`src/rtl/fir_coeff_seq.sv`:
```
// Coefficient sequencer: on each accepted sample, sweeps the coefficient ROM over
// taps 0..TAPS-1 and streams {coeff, sample, tap, first, last} beats through a
// 4-deep FIFO. The FIFO hides the registered ROM read latency under backpressure.
module fir_coeff_seq #(
   parameter int unsigned DATA_WIDTH   = 16,
   parameter int unsigned ADDR_WIDTH   = 5,
   parameter int unsigned TAPS         = 32,
   parameter int unsigned SAMPLE_WIDTH = 16
) (
   input  logic                    clk_i,
   input  logic                    arstn_i,
   input  logic                    s_valid_i,
   output logic                    s_ready_o,
   input  logic [SAMPLE_WIDTH-1:0] s_data_i,
   output logic [ADDR_WIDTH-1:0]   rom_addr_o,
   input  logic [DATA_WIDTH-1:0]   rom_data_i,
   output logic                    m_valid_o,
   input  logic                    m_ready_i,
   output logic [DATA_WIDTH-1:0]   m_coeff_o,
   output logic [SAMPLE_WIDTH-1:0] m_sample_o,
   output logic [ADDR_WIDTH-1:0]   m_tap_o,
   output logic                    m_first_o,
   output logic                    m_last_o,
   output logic                    busy_o
);

   // Issue counter is one bit wider so a full 2**ADDR_WIDTH sweep never wraps.
   localparam int unsigned CW = ADDR_WIDTH + 1;
   localparam logic [CW-1:0] LastTap = CW'(TAPS - 1);
   localparam logic [ADDR_WIDTH-1:0] LastAddr = ADDR_WIDTH'(TAPS - 1);

   if (TAPS < 1 || TAPS > (2 ** ADDR_WIDTH)) begin : g_bad_taps
      $error("fir_coeff_seq: TAPS must be in 1..2**ADDR_WIDTH");
   end

   typedef enum logic [1:0] {StIdle, StRun, StDrain} state_e;

   state_e                  state_q, state_d;
   logic [CW-1:0]           next_q, next_d;
   logic [ADDR_WIDTH-1:0]   rom_addr_q, rom_addr_d;
   logic                    issue_q;
   logic                    rd_v_q;
   logic [ADDR_WIDTH-1:0]   rd_tap_q;
   logic [1:0]              inflight_q, inflight_d;
   logic [SAMPLE_WIDTH-1:0] sample_q, sample_d;

   logic [DATA_WIDTH-1:0]   coeff_mem_q [4];
   logic [ADDR_WIDTH-1:0]   tap_mem_q   [4];
   logic                    first_mem_q [4];
   logic                    last_mem_q  [4];
   logic [1:0]              wr_ptr_q, wr_ptr_d;
   logic [1:0]              rd_ptr_q, rd_ptr_d;
   logic [2:0]              count_q, count_d;

   logic                    s_hs;
   logic                    push;
   logic                    pop;
   logic [3:0]              occ;
   logic                    credit_ok;
   logic                    issue_run;
   logic                    issue;

   // Handshakes and the credit rule: room must exist for every read already in flight.
   always_comb begin
      s_hs      = s_valid_i && (state_q == StIdle);
      push      = rd_v_q;
      pop       = (count_q != 3'd0) && m_ready_i;
      occ       = 4'(count_q) + 4'(inflight_q) + 4'd1 - 4'(pop);
      credit_ok = (occ <= 4'd4);
      issue_run = (state_q == StRun) && credit_ok;
      issue     = s_hs || issue_run;
   end

   // FSM state register.
   always_ff @(posedge clk_i or negedge arstn_i) begin
      if (!arstn_i) begin
         state_q <= StIdle;
      end else begin
         state_q <= state_d;
      end
   end

   // FSM next state; the handshake itself issues tap 0.
   always_comb begin
      state_d = state_q;
      unique case (state_q)
         StIdle:  if (s_hs) state_d = (TAPS == 1) ? StDrain : StRun;
         StRun:   if (issue_run && (next_q == LastTap)) state_d = StDrain;
         StDrain: if (pop && last_mem_q[rd_ptr_q]) state_d = StIdle;
         default: state_d = StIdle;
      endcase
   end

   // FSM outputs.
   always_comb begin
      s_ready_o = (state_q == StIdle);
      busy_o    = (state_q != StIdle);
   end

   // Datapath next state: address issue, in-flight tracking, FIFO pointers.
   always_comb begin
      rom_addr_d = rom_addr_q;
      next_d     = next_q;
      sample_d   = sample_q;
      if (s_hs) begin
         rom_addr_d = '0;
         next_d     = CW'(1);
         sample_d   = s_data_i;
      end else if (issue_run) begin
         rom_addr_d = next_q[ADDR_WIDTH-1:0];
         next_d     = next_q + CW'(1);
      end
      inflight_d = inflight_q + {1'b0, issue} - {1'b0, push};
      count_d    = count_q + {2'b00, push} - {2'b00, pop};
      wr_ptr_d   = push ? wr_ptr_q + 2'd1 : wr_ptr_q;
      rd_ptr_d   = pop  ? rd_ptr_q + 2'd1 : rd_ptr_q;
   end

   // Datapath registers; rd_v_q marks the cycle in which rom_data_i is valid.
   always_ff @(posedge clk_i or negedge arstn_i) begin
      if (!arstn_i) begin
         next_q     <= '0;
         rom_addr_q <= '0;
         issue_q    <= 1'b0;
         rd_v_q     <= 1'b0;
         rd_tap_q   <= '0;
         inflight_q <= '0;
         sample_q   <= '0;
         wr_ptr_q   <= '0;
         rd_ptr_q   <= '0;
         count_q    <= '0;
      end else begin
         next_q     <= next_d;
         rom_addr_q <= rom_addr_d;
         issue_q    <= issue;
         rd_v_q     <= issue_q;
         rd_tap_q   <= rom_addr_q;
         inflight_q <= inflight_d;
         sample_q   <= sample_d;
         wr_ptr_q   <= wr_ptr_d;
         rd_ptr_q   <= rd_ptr_d;
         count_q    <= count_d;
      end
   end

   // FIFO storage; cleared on reset so the head payload reads zero.
   always_ff @(posedge clk_i or negedge arstn_i) begin
      if (!arstn_i) begin
         for (int k = 0; k < 4; k++) begin
            coeff_mem_q[k] <= '0;
            tap_mem_q[k]   <= '0;
            first_mem_q[k] <= 1'b0;
            last_mem_q[k]  <= 1'b0;
         end
      end else if (push) begin
         coeff_mem_q[wr_ptr_q] <= rom_data_i;
         tap_mem_q[wr_ptr_q]   <= rd_tap_q;
         first_mem_q[wr_ptr_q] <= (rd_tap_q == '0);
         last_mem_q[wr_ptr_q]  <= (rd_tap_q == LastAddr);
      end
   end

   // Stream outputs come straight from the FIFO head.
   always_comb begin
      rom_addr_o = rom_addr_q;
      m_valid_o  = (count_q != 3'd0);
      m_coeff_o  = coeff_mem_q[rd_ptr_q];
      m_tap_o    = tap_mem_q[rd_ptr_q];
      m_first_o  = first_mem_q[rd_ptr_q];
      m_last_o   = last_mem_q[rd_ptr_q];
      m_sample_o = sample_q;
   end

endmodule

```
`config.mk`:
```
export PLATFORM = ihp-sg13g2
export DESIGN_NAME = fir_coeff_seq
export DESIGN_NICKNAME = d
export VERILOG_FILES = /design/src/rtl/fir_coeff_seq.sv
export SDC_FILE = /design/constraint.sdc
export NUM_CORES = 1
export LEC_CHECK = 0
export ABC_AREA = 0
export BUFFER_PORTS_ARGS = -buffer_cell sg13g2_buf_2
export CORE_MARGIN = 35
export CORE_UTILIZATION = 40
export CTS_CLUSTER_SIZE = 8
export DETAILED_ROUTE_END_ITERATION = 6
export GPL_TIMING_DRIVEN = 1
export PLACE_DENSITY = 0.68
export SYNTH_ARGS = -nofsm -noshare
export SYNTH_HDL_FRONTEND = slang
export SYNTH_SLANG_ARGS = --single-unit
```
`constraint.sdc`:
```
create_clock -name clk_i -period 1.4 [get_ports clk_i]
set_clock_uncertainty 0.15 [all_clocks]
set_input_delay 0.21 -clock clk_i [delete_from_list [all_inputs] [get_ports clk_i]]
set_output_delay 0.21 -clock clk_i [all_outputs]
set_load 0.01 [all_outputs]
```
# == After elaboration in Yosys (flattened, before gate mapping) ==
# Cells that the tools add are included.
# totals
ramBits,0
word_cells,93
memories,0
input_bits,36
rom_bits,0
reg_bits,137
latch_bits,0
out_inout_bits,47
# op_classes
eq_ne,7
n_bitwise,2
magnitude_cmp,4
n_mux,30
shift,0
multipliers,0
reduce_logical,13
add_sub_neg,10
div,0
# op_table
op,n
64-bit bitwise mux,1
16-bit 2-to-1 mux,3
16-bit binary-select mux with 2-bit select,1
16-bit demux with 2-bit select,1
5-bit 2-to-1 mux,5
20-bit bitwise mux,1
6-bit 2-to-1 mux,2
5-bit binary-select mux with 2-bit select,1
5-bit demux with 2-bit select,1
4-bit bitwise mux,2
6-bit by 1-bit adder with 6-bit output (second input constant),1
6-bit by 5-bit equality test with 1-bit output (second input constant),1
3-bit >= comparator (second input constant),2
1-bit logical AND,6
2-bit 2-to-1 mux,3
2-bit inverter with 3-bit output,2
2-bit case mux with 3 select lines,1
5-bit equality test (second input constant),1
5-bit logical NOT,1
1-bit 2-to-1 mux,5
2-bit by 1-bit adder with 2-bit output (second input constant),2
3-bit by 2-bit adder with 4-bit output,1
4-bit by 1-bit adder with 4-bit output (second input constant),1
1-bit binary-select mux with 2-bit select,2
17 further kinds,19

# == Longest topological paths before layout ==
# Gate-level depths: netlist of run 1.
# depth
ltp_word,8
ltp_mapped,8
ltp_nobuf,6

# == Worst setup path after synthesis of run 1 ==
# Ideal clock, no wire load.
# synth_timing
kind,register to output
from,register rd_ptr_q[0]
to,output port m_coeff_o[10]
path_buffers,2
stages_incl_launch_ff,4
required_ns,1.040
t_arrival_ns,1.086
path_slack_ns,-0.046
path_cell_list,dfrbpq_1 -> buf_1 -> buf_1 -> mux4_1
# synth_between
elab_chain_len,4
# synth_lines
element,line,rtl
from (decl),52,"logic [1:0] rd_ptr_q, rd_ptr_d;"
from (signal assigned),141,rd_ptr_q <= rd_ptr_d;
2-bit inverter with 3-bit output (not written as such),167,m_coeff_o = coeff_mem_q[rd_ptr_q];
16-bit binary-select mux with 2-bit select,167,
16-bit 2-to-1 mux (not written as such) (2 in series),167,
to (decl),19,"output logic [DATA_WIDTH-1:0] m_coeff_o,"
# Every way passes these cells. The select of a mux whose other input is x is not followed.

# == Final worst setup path of run 1 ==
# layout_timing
from,register rd_ptr_q[0]
to,output port m_coeff_o[3]
# Same word-level chain as after synthesis.

==> results of run 1 <==
area by class of cell:
type / instances / area (um2) / area share
flip-flops and latches: 137 / 6720 / 0.474
multi-input cells: 230 / 3760 / 0.265
repair buffers: 189 / 2110 / 0.149
clock buffers: 49 / 1500 / 0.106
clock inverters: 9 / 49.0 / 0.00346
inverters: 5 / 27.2 / 0.00192
layer usage:
layer,routed length [um],vias up,share of wire,global-route usage
Metal1,-,2009,-,-
Metal2,10300,1772,0.51,0.110
Metal3,9630,17,0.48,0.0864
Metal4,116,0,0.0058,0.000703
Metal5,0,-,0,0
cells by family (layout without fill, tap and decap cells):
group / Yosys count / count (layout) / share of synthesized area
xor+xnor: 13 / 13 / 0.0176
buf+inv: 31 / 252 / 0.0246
mux: 124 / 124 / 0.253
simple gates: 65 / 65 / 0.0533
compound gates: 28 / 28 / 0.0254
flops: 137 / 137 / 0.626
power by group through the flow:
stage | Sequential (mW) | Combinational, mW | Clock (mW)
floorplan | 8.43 | 3.46 | 0
global placement | 8.60 | 5.00 | 0
detailed placement | 8.66 | 5.07 | 0
CTS | 8.63 | 5.19 | 4.86
global route | 8.74 | 5.73 | 5.06
finish | 8.59 | 5.29 | 4.81
synthesized netlist by cell type, types with 2 or more instances:
library cell and n:
buf_1 23, dfrbpq_1 137, nor2b_1 5, xnor2_1 10, nand3_1 3, nand2b_1 7
nor3_1 4, a221oi_1 2, mux4_1 23, nor4_1 2, inv_1 5, nand3b_1 2
a21oi_1 7, and2_1 5, a22oi_1 2, o21ai_1 16, xor2_1 3, mux2_1 101
nand2_1 24, nor2_1 7
how the worst max path moves through the flow:
stage,start,to,slack [ps],cells after the start
2_1_floorplan,count_q[0],state_q[0],4,8
3_3_place_gp,m_ready_i,next_q[1],-10,9
3_5_place_dp,m_ready_i,next_q[1],-50,9
4_1_cts,rd_ptr_q[0],m_tap_o[3],-110,3
5_1_grt,rd_ptr_q[0],m_tap_o[0],-110,4
6_report,rd_ptr_q[0],m_coeff_o[3],-30,4
stage by stage:
stage	power, mW	setup slack [ps]	setup TNS (ps)
2_1_floorplan	11.9	3.54	0
3_3_place_gp	13.6	-11.1	-12.4
3_5_place_dp	13.7	-45.2	-164
4_1_cts	18.7	-107	-1730
5_1_grt	19.5	-108	-2030
6_report	18.7	-32.0	-306
registers in the layout (all words and copies together), names as in the netlist, 4 cells and up:
name,flops
coeff_mem_q,64
first_mem_q,4
last_mem_q,4
m_sample_o,16
next_q,6
rd_tap_q,5
rom_addr_o,5
tap_mem_q,20
critical path: stages, from the launching register on:
cell and delay (ps):
dfrbpq_2 200, buf_16 90, buf_16 80, mux4_1 240, buf_2 100
timing repair:
item / 4_1_cts / 5_1_grt
hold endpoints to repair: 84 / 0
setup endpoints to repair: 24 / 49
setup buffers: 1 / 3
gates resized for setup: 6 / 12
pin swaps: 0 / 4
hold buffers: 34 / 0
==> summary.txt, run 1 <==
Detailed routing
  – Routed Antenna Nets: 0
  – DR pass1 iterations: 4
  – Routed wire per std cell: 32.4 um
  – Iteration-0 DRC Markers: 130
  – DRC: 0
  – Via count: 3798
  – Vias per cell: 6.14
  – WL final: 20100 um

Pwr
  – IR drop worst, VDD: 0.0100 V
  – Sequential Power Share: 0.460
  – Switching Fraction: 0.224
  – Clock power frac: 0.257
  – Switch Pwr: 4.19 mW
  – P_leak: 876 nW
  – Internal power: 14.5 mW
  – Comb power frac: 0.283
  – PwrDens: 1320 mW/mm2

Critical path
  – R2R cell count: 8
  – R2R setup slack: 30 ps
  – Critical Path AT: 1070 ps
  – CP Data Required Time: 1040 ps
  – Setup Crit Path Kind: flop to primary output
  – Reg2reg end: next_q[3]
  – FF-to-FF Start: inflight_q[0]
  – Critical Path End Type: primary output
  – CP startpoint kind: flop
  – Critical path fanouts, max: 7

Floorplanning
  – Tapcells: 0
  – Area of the core: 0.0259 mm2
  – Io pins: 83
  – Row count: 42
  – Die width: 234 um
  – Initial core utilization: 0.414
  – Die Ht: 234 um
  – Die area: 0.0546 mm2

Timing
  – Rel. slew slack: 0.899
  – RSZ-0062 raised after global routing: true
  – Worst slew pin tran: 252 ps
  – # setup viols final: 21
  – Peak Freq: 698 MHz
  – Min Hold Slack: 17.5 ps
  – Crit path time final: 1430 ps
  – Fin crit share: 1.02
  – Setup ws final: -32.0 ps
  – Slew Viols, Final: 0
  – Max-fanout violation count: 1
  – Final Hold Viols: 0

Layout
  – Layout area overhead: 32.2%
  – Antenna diodes: 0
  – Most common cell after layout, fill and taps aside: dfrbpq_1
  – Share of layout cells above drive strength 1: 0.284
  – Final Util: 0.547
  – Layout fillers: 1263
  – Highest-count cells in the layout ignoring fill and taps: dfrbpq_1, buf_2, mux2_1, buf_8, buf_1
  – Fin nets: 648
  – Final std cells w/o fill: 619
  – Final instance area: 0.0142 mm2

Synth
  – Post-synth top area share: 0.626
  – Yosys reg bits: 137
  – Post-synth cell types: 30
  – Synth Cell Area: 0.0107 mm2
  – Seq/Total Area, Yosys: 0.626
  – Yosys Warn Count: 1
  – Post-Synthesis Mean Instance Area: 26.9 um2
  – Most area-consuming cells after synthesis: dfrbpq_1, mux2_1, mux4_1, nand2_1, buf_1
  – Syn nets: 434
  – Yosys top cell by area: dfrbpq_1
  – Mapped Cells: 398
  – Top_reg_cell synth: dfrbpq_1

Clock tree
  – Root Buffer: buf_8
  – CTS Buf Count: 49
  – Worst-path clk slew: 30 ps
  – Clk sink count: 137
  – Clk Latency, worst-skew pair: 370 ps
  – CTS tree: done
  – H-tree Lvls: 5
  – Clk buf depth: 3

Hold path
  – Worst hold stages: 4
  – Hold Path End: rd_ptr_q[1]
  – Hold_sp: m_ready_i
  – Worst Hold Class: input port to flop

Placed design
  – DP HPWL: 14600 um
  – Placed cell areas: 0.0119 mm2
  – # port buffers: 82
  – Dpl cells: 523
  – Gpl congestion: 0.542

GRT
  – Vias in the first global route: 4327
  – First-pass GRT wire length: 30500 um
  – GRT overflow: 0
  – GRT Util Overall: 0.0488
  – Initial antenna violation count: 0
  – Largest net degree at the start of global routing: 17

Job
  – MaxCap Viol Count: 0

Run status
  – Failing checks: max-fanout violations, negative setup slack
  – Status: finished, violations left
No activity file was read; power rests on OpenSTA's default activity.
==> run 2: changes to the inputs <==
Settings changed: SKIP_LAST_GASP set to 1.
==> run 2 against run 1 <==
Against the previous run: the run still ends with max-fanout violations, negative setup slack unresolved; sequential share of layout area about the same; utilization about the same; register-to-register slack about the same.
==> summary.txt, run 2 (synthesis gave the netlist of run 1 again) <==
Run status
  – Status: finished, violations left
  – Failing checks: max-fanout violations, negative setup slack

Timing
  – # setup viols final: 21 (unchanged)
  – RSZ-0062 raised after global routing: true
  – Setup TNS: -306 ps (-0.00100 ps)
  – Crit path time final: 1430 ps (-0.000100 ps)
  – Peak Freq: 698 MHz (unchanged)
  – Worst slew pin tran: 252 ps (unchanged)
  – Setup ws final: -32.0 ps (+0.000100 ps)
  – Min Hold Slack: 17.5 ps (unchanged)
  – Fin crit share: 1.02 (about the same)
  – Rel. slew slack: 0.899 (unchanged)
  – Slew Viols, Final: 0 (unchanged)
  – Final Hold Viols: 0 (unchanged)
  – Max-fanout violation count: 1 (unchanged)

Layout
  – Most common cell after layout, fill and taps aside: dfrbpq_1
  – Largest register FFs: 64 (unchanged)
  – Antenna diodes: 0 (unchanged)
  – Largest Register: coeff_mem_q
  – Highest-count cells in the layout ignoring fill and taps: dfrbpq_1, buf_2, mux2_1, buf_8, buf_1
  – Final instance area: 0.0142 mm2 (about the same)
  – Layout fillers: 1264 (+0.079%)
  – Share of layout cells above drive strength 1: 0.283 (-0.00162)
  – Layout area overhead: 32.2% (about the same)
  – Final Util: 0.547 (about the same)
  – Final std cells w/o fill: 619 (unchanged)
  – Fin nets: 648 (unchanged)

Clock tree
  – Clk sink count: 137 (unchanged)
  – CTS Buf Count: 49 (unchanged)
  – H-tree Lvls: 5 (unchanged)
  – Root Buffer: buf_8
  – Worst-path clk slew: 30 ps (about the same)
  – Clk buf depth: 3 (unchanged)
  – CTS tree: done
  – Clk Latency, worst-skew pair: 370 ps (about the same)

Critical path
  – Critical Path Slowest Stage Cell: mux4_1
  – Worst path depth: 4 (unchanged)
  – Buf/Inv on CP: 3 (unchanged)
  – CP startpoint kind: flop
  – Most frequent CP cell: buf_16
  – Setup Crit Path Kind: flop to primary output
  – R2R cell count: 8 (unchanged)
  – CP delay by family, top: buffers and inverters
  – Crit path cell chain: buf_16 -> buf_16 -> mux4_1 -> buf_2
  – Worst path max stage delay: 240 ps (about the same)
  – CP Data Required Time: 1040 ps (about the same)
  – Critical Path End Type: primary output
  – Critical path fanouts, max: 7 (unchanged)
  – R2R setup slack: 30 ps (about the same)
  – Critical Path AT: 1070 ps (about the same)

Placed design
  – Worst slack, placed: -45.2 ps (unchanged)
  – Placed cell areas: 0.0119 mm2 (unchanged)
  – # port buffers: 82 (unchanged)
  – Dpl cells: 523 (unchanged)
  – DP HPWL: 14600 um (unchanged)
  – Gpl congestion: 0.542 (unchanged)

GRT
  – First-pass GRT wire length: 30500 um (unchanged)
  – GRT Util Overall: 0.0488 (unchanged)
  – Vias in the first global route: 4327 (unchanged)
  – Largest net degree at the start of global routing: 17 (unchanged)
  – Initial antenna violation count: 0 (unchanged)
  – GRT overflow: 0 (unchanged)

Detailed routing
  – Iteration-0 DRC Markers: 130 (unchanged)
  – WL final: 20100 um (about the same)
  – Via count: 3798 (unchanged)
  – Routed wire per std cell: 32.4 um (about the same)
  – DR pass1 iterations: 4 (unchanged)
  – DRC: 0 (unchanged)
  – Vias per cell: 6.14 (unchanged)
  – Routed Antenna Nets: 0 (unchanged)

Floorplanning
  – Die area: 0.0546 mm2 (unchanged)
  – Area of the core: 0.0259 mm2 (unchanged)
  – Die width: 234 um (unchanged)
  – Die Ht: 234 um (unchanged)
  – Tapcells: 0 (unchanged)
  – Initial core utilization: 0.414 (unchanged)
  – Io pins: 83 (unchanged)
  – Row count: 42 (unchanged)

Pwr
  – P_leak: 876 nW (about the same)
  – PwrDens: 1320 mW/mm2 (about the same)
  – Total power: 18.7 mW (about the same)
  – IR drop worst, VDD: 0.0100 V (about the same)

Job
  – MaxCap Viol Count: 0 (unchanged)

Hold path
  – Worst hold stages: 4 (unchanged)
  – Worst Hold Class: input port to flop
[run 2: cell count changes in the layout (fill, tap and decap cells not counted)]
cell	delta
buf_1	+1
buf_2	-1
[run 2: area by class of cell]
cell class / instances / area (um2) / share of cell area
clock buffer: 49 / 1500 / 0.106
clock inverter: 9 / 49.0 / 0.00346
inverter: 5 / 27.2 / 0.00192
multi-input combinational: 230 / 3760 / 0.265
sequential: 137 / 6720 / 0.474
timing repair buffer: 189 / 2100 / 0.149
[run 2: what timing repair did]
item,CTS,global route
hold buffers,34,0
gates resized for setup,6,11
endpoints found under the setup margin,24,49
pin swaps,0,4
setup buffers,1,3
endpoints found under the hold margin,84,0
[run 2: worst register-to-register path, stage by stage (launching register included)]
cell and delay (ps):
dfrbpq_2 190, nor2b_2 90, a221oi_1 130, a221oi_1 130, buf_2 120, buf_4 100, nor4_2 170, xnor2_1 130
nor2_1 50
[run 2: routing by layer]
| layer | vias up | wire length (um) | global-route usage |
|---|---|---|---|
| Metal1 | 2009 | - | - |
| Metal2 | 1772 | 10300 | 0.110 |
| Metal3 | 17 | 9630 | 0.0864 |
| Metal4 | 0 | 116 | 0.000703 |
| Metal5 | - | 0 | 0 |
[run 2: worst paths after layout]
kind                               start       endpoint
min in group asynchronous        arstn_i  inflight_q[1]
max in group asynchronous        arstn_i  m_sample_o[9]
min                            m_ready_i    rd_ptr_q[1]
max reg2reg                inflight_q[0]      next_q[3]
min reg2reg                      issue_q           push
max                          rd_ptr_q[0]   m_coeff_o[3]
[run 2: where the power goes]
| part | total (mW) | switching (mW) | internal (mW) |
|---|---|---|---|
| combinational | 5.28 | 2.08 | 3.20 |
| sequential | 8.59 | 0.701 | 7.89 |
| clock | 4.81 | 1.40 | 3.40 |
==> run 3: changes to the inputs <==
Settings changed: CORE_UTILIZATION 40 to 50, PLACE_DENSITY 0.68 to 0.81.
==> run 3 against run 2 <==
Against the previous run: the flow still finishes with violations (max-fanout violations, negative setup slack); total power grew 0.78%; via count grew 2.3%; register-to-register slack is essentially flat; utilization grew 15 points; final cell count shrank 0.97%; clock power is essentially flat; worst hold slack gained 20 ps; highest routed layer unchanged.
==> summary.txt, run 3 (synthesis gave the netlist of run 1 again) <==
Hold path
  – Worst Hold Class: input port to flop
  – Hold_sp: m_ready_i
  – Hold Path End: rd_ptr_q[1]
  – Worst hold stages: 4 (unchanged)

Critical path
  – Reg2reg end: next_q[3]
  – R2R cell count: 8 (unchanged)
  – CP Data Required Time: 1040 ps (about the same)
  – FF-to-FF Start: inflight_q[0]
  – Critical Path End Type: primary output
  – Critical Path AT: 1070 ps (about the same)
  – Worst Setup SP: rd_ptr_q[0]
  – R2R setup slack: 30 ps (about the same)
  – Critical path fanouts, max: 6 (-1)
  – CP startpoint kind: flop
  – Setup Crit Path Kind: flop to primary output

Run status
  – Status: finished, violations left
  – Failing checks: max-fanout violations, negative setup slack

Pwr
  – Switch Pwr: 4.27 mW (+2.0%)
  – Switching Fraction: 0.227 (+0.00278)
  – Sequential Power Share: 0.459 (about the same)
  – Internal power: 14.6 mW (+0.42%)
  – IR drop worst, VDD: 0.0159 V (+58%)
  – P_leak: 539 nW (-38%)
  – PwrDens: 1330 mW/mm2 (+0.91%)
  – Clock power frac: 0.257 (about the same)
  – Comb power frac: 0.284 (about the same)
  – Total power: 18.8 mW (+0.78%)

Floorplanning
  – Area of the core: 0.0204 mm2 (-21%)
  – Die Ht: 216 um (-7.4%)
  – Row count: 37 (-12%)
  – Tapcells: 0 (unchanged)
  – Die width: 216 um (-7.4%)
  – Die area: 0.0468 mm2 (-14%)
  – Io pins: 83 (unchanged)
  – Initial core utilization: 0.525 (+0.111)

GRT
  – First-pass GRT wire length: 31400 um (+2.8%)
  – Vias in the first global route: 4216 (-2.6%)
  – GRT Util Overall: 0.0579 (+0.00909)
  – GRT overflow: 0 (unchanged)
  – Largest net degree at the start of global routing: 17 (unchanged)
  – Initial antenna violation count: 0 (unchanged)

Layout
  – Most common cell after layout, fill and taps aside: dfrbpq_1
  – Layout area overhead: 32.0%
  – Largest register FFs: 64 (unchanged)
  – Layout fillers: 804 (-36%)
  – Antenna diodes: 0 (unchanged)
  – Highest-count cells in the layout ignoring fill and taps: dfrbpq_1, mux2_1, buf_2, buf_8, buf_1
  – Fin nets: 642 (-0.93%)
  – Share of layout cells above drive strength 1: 0.274 (-0.00865)
  – Largest Register: coeff_mem_q

Detailed routing
  – DRC: 0 (unchanged)
  – Iteration-0 DRC Markers: 187 (+44%)
  – Routed Antenna Nets: 0 (unchanged)
  – Vias per cell: 6.34 (+3.3%)
  – Via count: 3884 (+2.3%)
  – Routed wire per std cell: 33.7 um (+4.0%)
  – DR pass1 iterations: 4 (unchanged)
  – WL final: 20700 um (+3.0%)

Timing
  – Final Hold Viols: 0 (unchanged)
  – Slew Viols, Final: 0 (unchanged)
  – Fin crit share: 1.02 (+0.00171)
  – Rel. slew slack: 0.906 (+0.00644)
  – Crit path time final: 1430 ps (+2.40 ps)
  – Min Hold Slack: 37.6 ps (+20.1 ps)
  – Setup TNS: -336 ps (-30.3 ps)
  – Max-fanout violation count: 1 (unchanged)
  – Peak Freq: 697 MHz (-0.17%)
  – RSZ-0062 raised after global routing: true
  – Setup ws final: -34.4 ps (-2.40 ps)
  – Worst slew pin tran: 236 ps (-16.2 ps)
  – # setup viols final: 15 (-29%)

Job
  – MaxCap Viol Count: 0 (unchanged)

Clock tree
  – Worst-path clk slew: 20 ps (about the same)
  – Clk sink count: 137 (unchanged)
  – Clk buf depth: 3 (unchanged)
  – CTS Buf Count: 49 (unchanged)
  – CTS tree: done
  – H-tree Lvls: 5 (unchanged)
  – Root Buffer: buf_8
  – Clk Latency, worst-skew pair: 360 ps (about the same)

Placed design
  – Worst slack, placed: -90.0 ps (-44.7 ps)
  – Gpl congestion: 0.541 (-0.30%)
  – # port buffers: 82 (unchanged)
  – DP HPWL: 14500 um (-0.52%)
==> run 3: cell types whose count changed in the layout (fill, tap and decap cells not counted) <==
| cell | change |
|---|---|
| buf_1 | +2 |
| buf_2 | -12 |
| buf_4 | +2 |
| buf_8 | +2 |
| dfrbpq_1 | -2 |
| dfrbpq_2 | +2 |
| nand2_1 | +1 |
| nand2_2 | -1 |
==> run 3: power by group through the flow <==
stage | clock, mW | combinational [mW] | sequential (mW)
after global placement | 0 | 4.98 | 8.56
after detailed placement | 0 | 5.10 | 8.65
after CTS | 4.84 | 5.39 | 8.64
after global routing | 5.05 | 5.78 | 8.79
after floorplan | 0 | 3.46 | 8.43
final | 4.83 | 5.35 | 8.65
==> run 3: through the flow <==
| stage | area (um2) | utilization | std cells |
|---|---|---|---|
| 6_report | 14100 | 0.693 | 613 |
| 5_1_grt | 14100 | 0.693 | 613 |
| 4_1_cts | 14100 | 0.691 | 613 |
| 3_5_place_dp | 11800 | 0.580 | 519 |
| 3_3_place_gp | 11800 | 0.580 | 519 |
| 2_1_floorplan | 10700 | - | 398 |
==> run 3: timing repair <==
action                                  CTS  global route
hold endpoints to repair                 84             0
hold buffers                             34             0
pin swaps                                 0             5
resized for setup                        11            10
gates cloned                              0             0
setup buffers                             2             0
endpoints found under the setup margin   24            33
==> run 3: how the worst max path moves through the flow <==
stage,to,slack (ps),cells past startpoint
after floorplan,state_q[0],4,8
after global placement,next_q[3],-20,9
after detailed placement,next_q[3],-90,9
after CTS,m_tap_o[4],-60,4
after global routing,m_first_o,-100,4
final,m_tap_o[3],-30,4
==> run 3: final cells by class <==
cell class	count	area, um2	share of cell area
clock inverter	9	49.0	0.00346
clock buffer	49	1500	0.106
sequential	137	6720	0.475
timing repair buffer	183	2090	0.148
inverter	5	27.2	0.00192
multi-input combinational	230	3760	0.266
==> run 3: layer usage <==
layer   global-route usage  wire [um]  vias up
Metal5                   0          0        -
Metal4                   0        205        0
Metal3              0.0893       8850       46
Metal2               0.148      11600     1843
Metal1                   -          -     1995
==> run 3: worst max-delay path: stages, from the launching register on <==
cell      delay [ps]
dfrbpq_2         210
buf_16           100
buf_16            80
mux4_1           220
buf_2            100
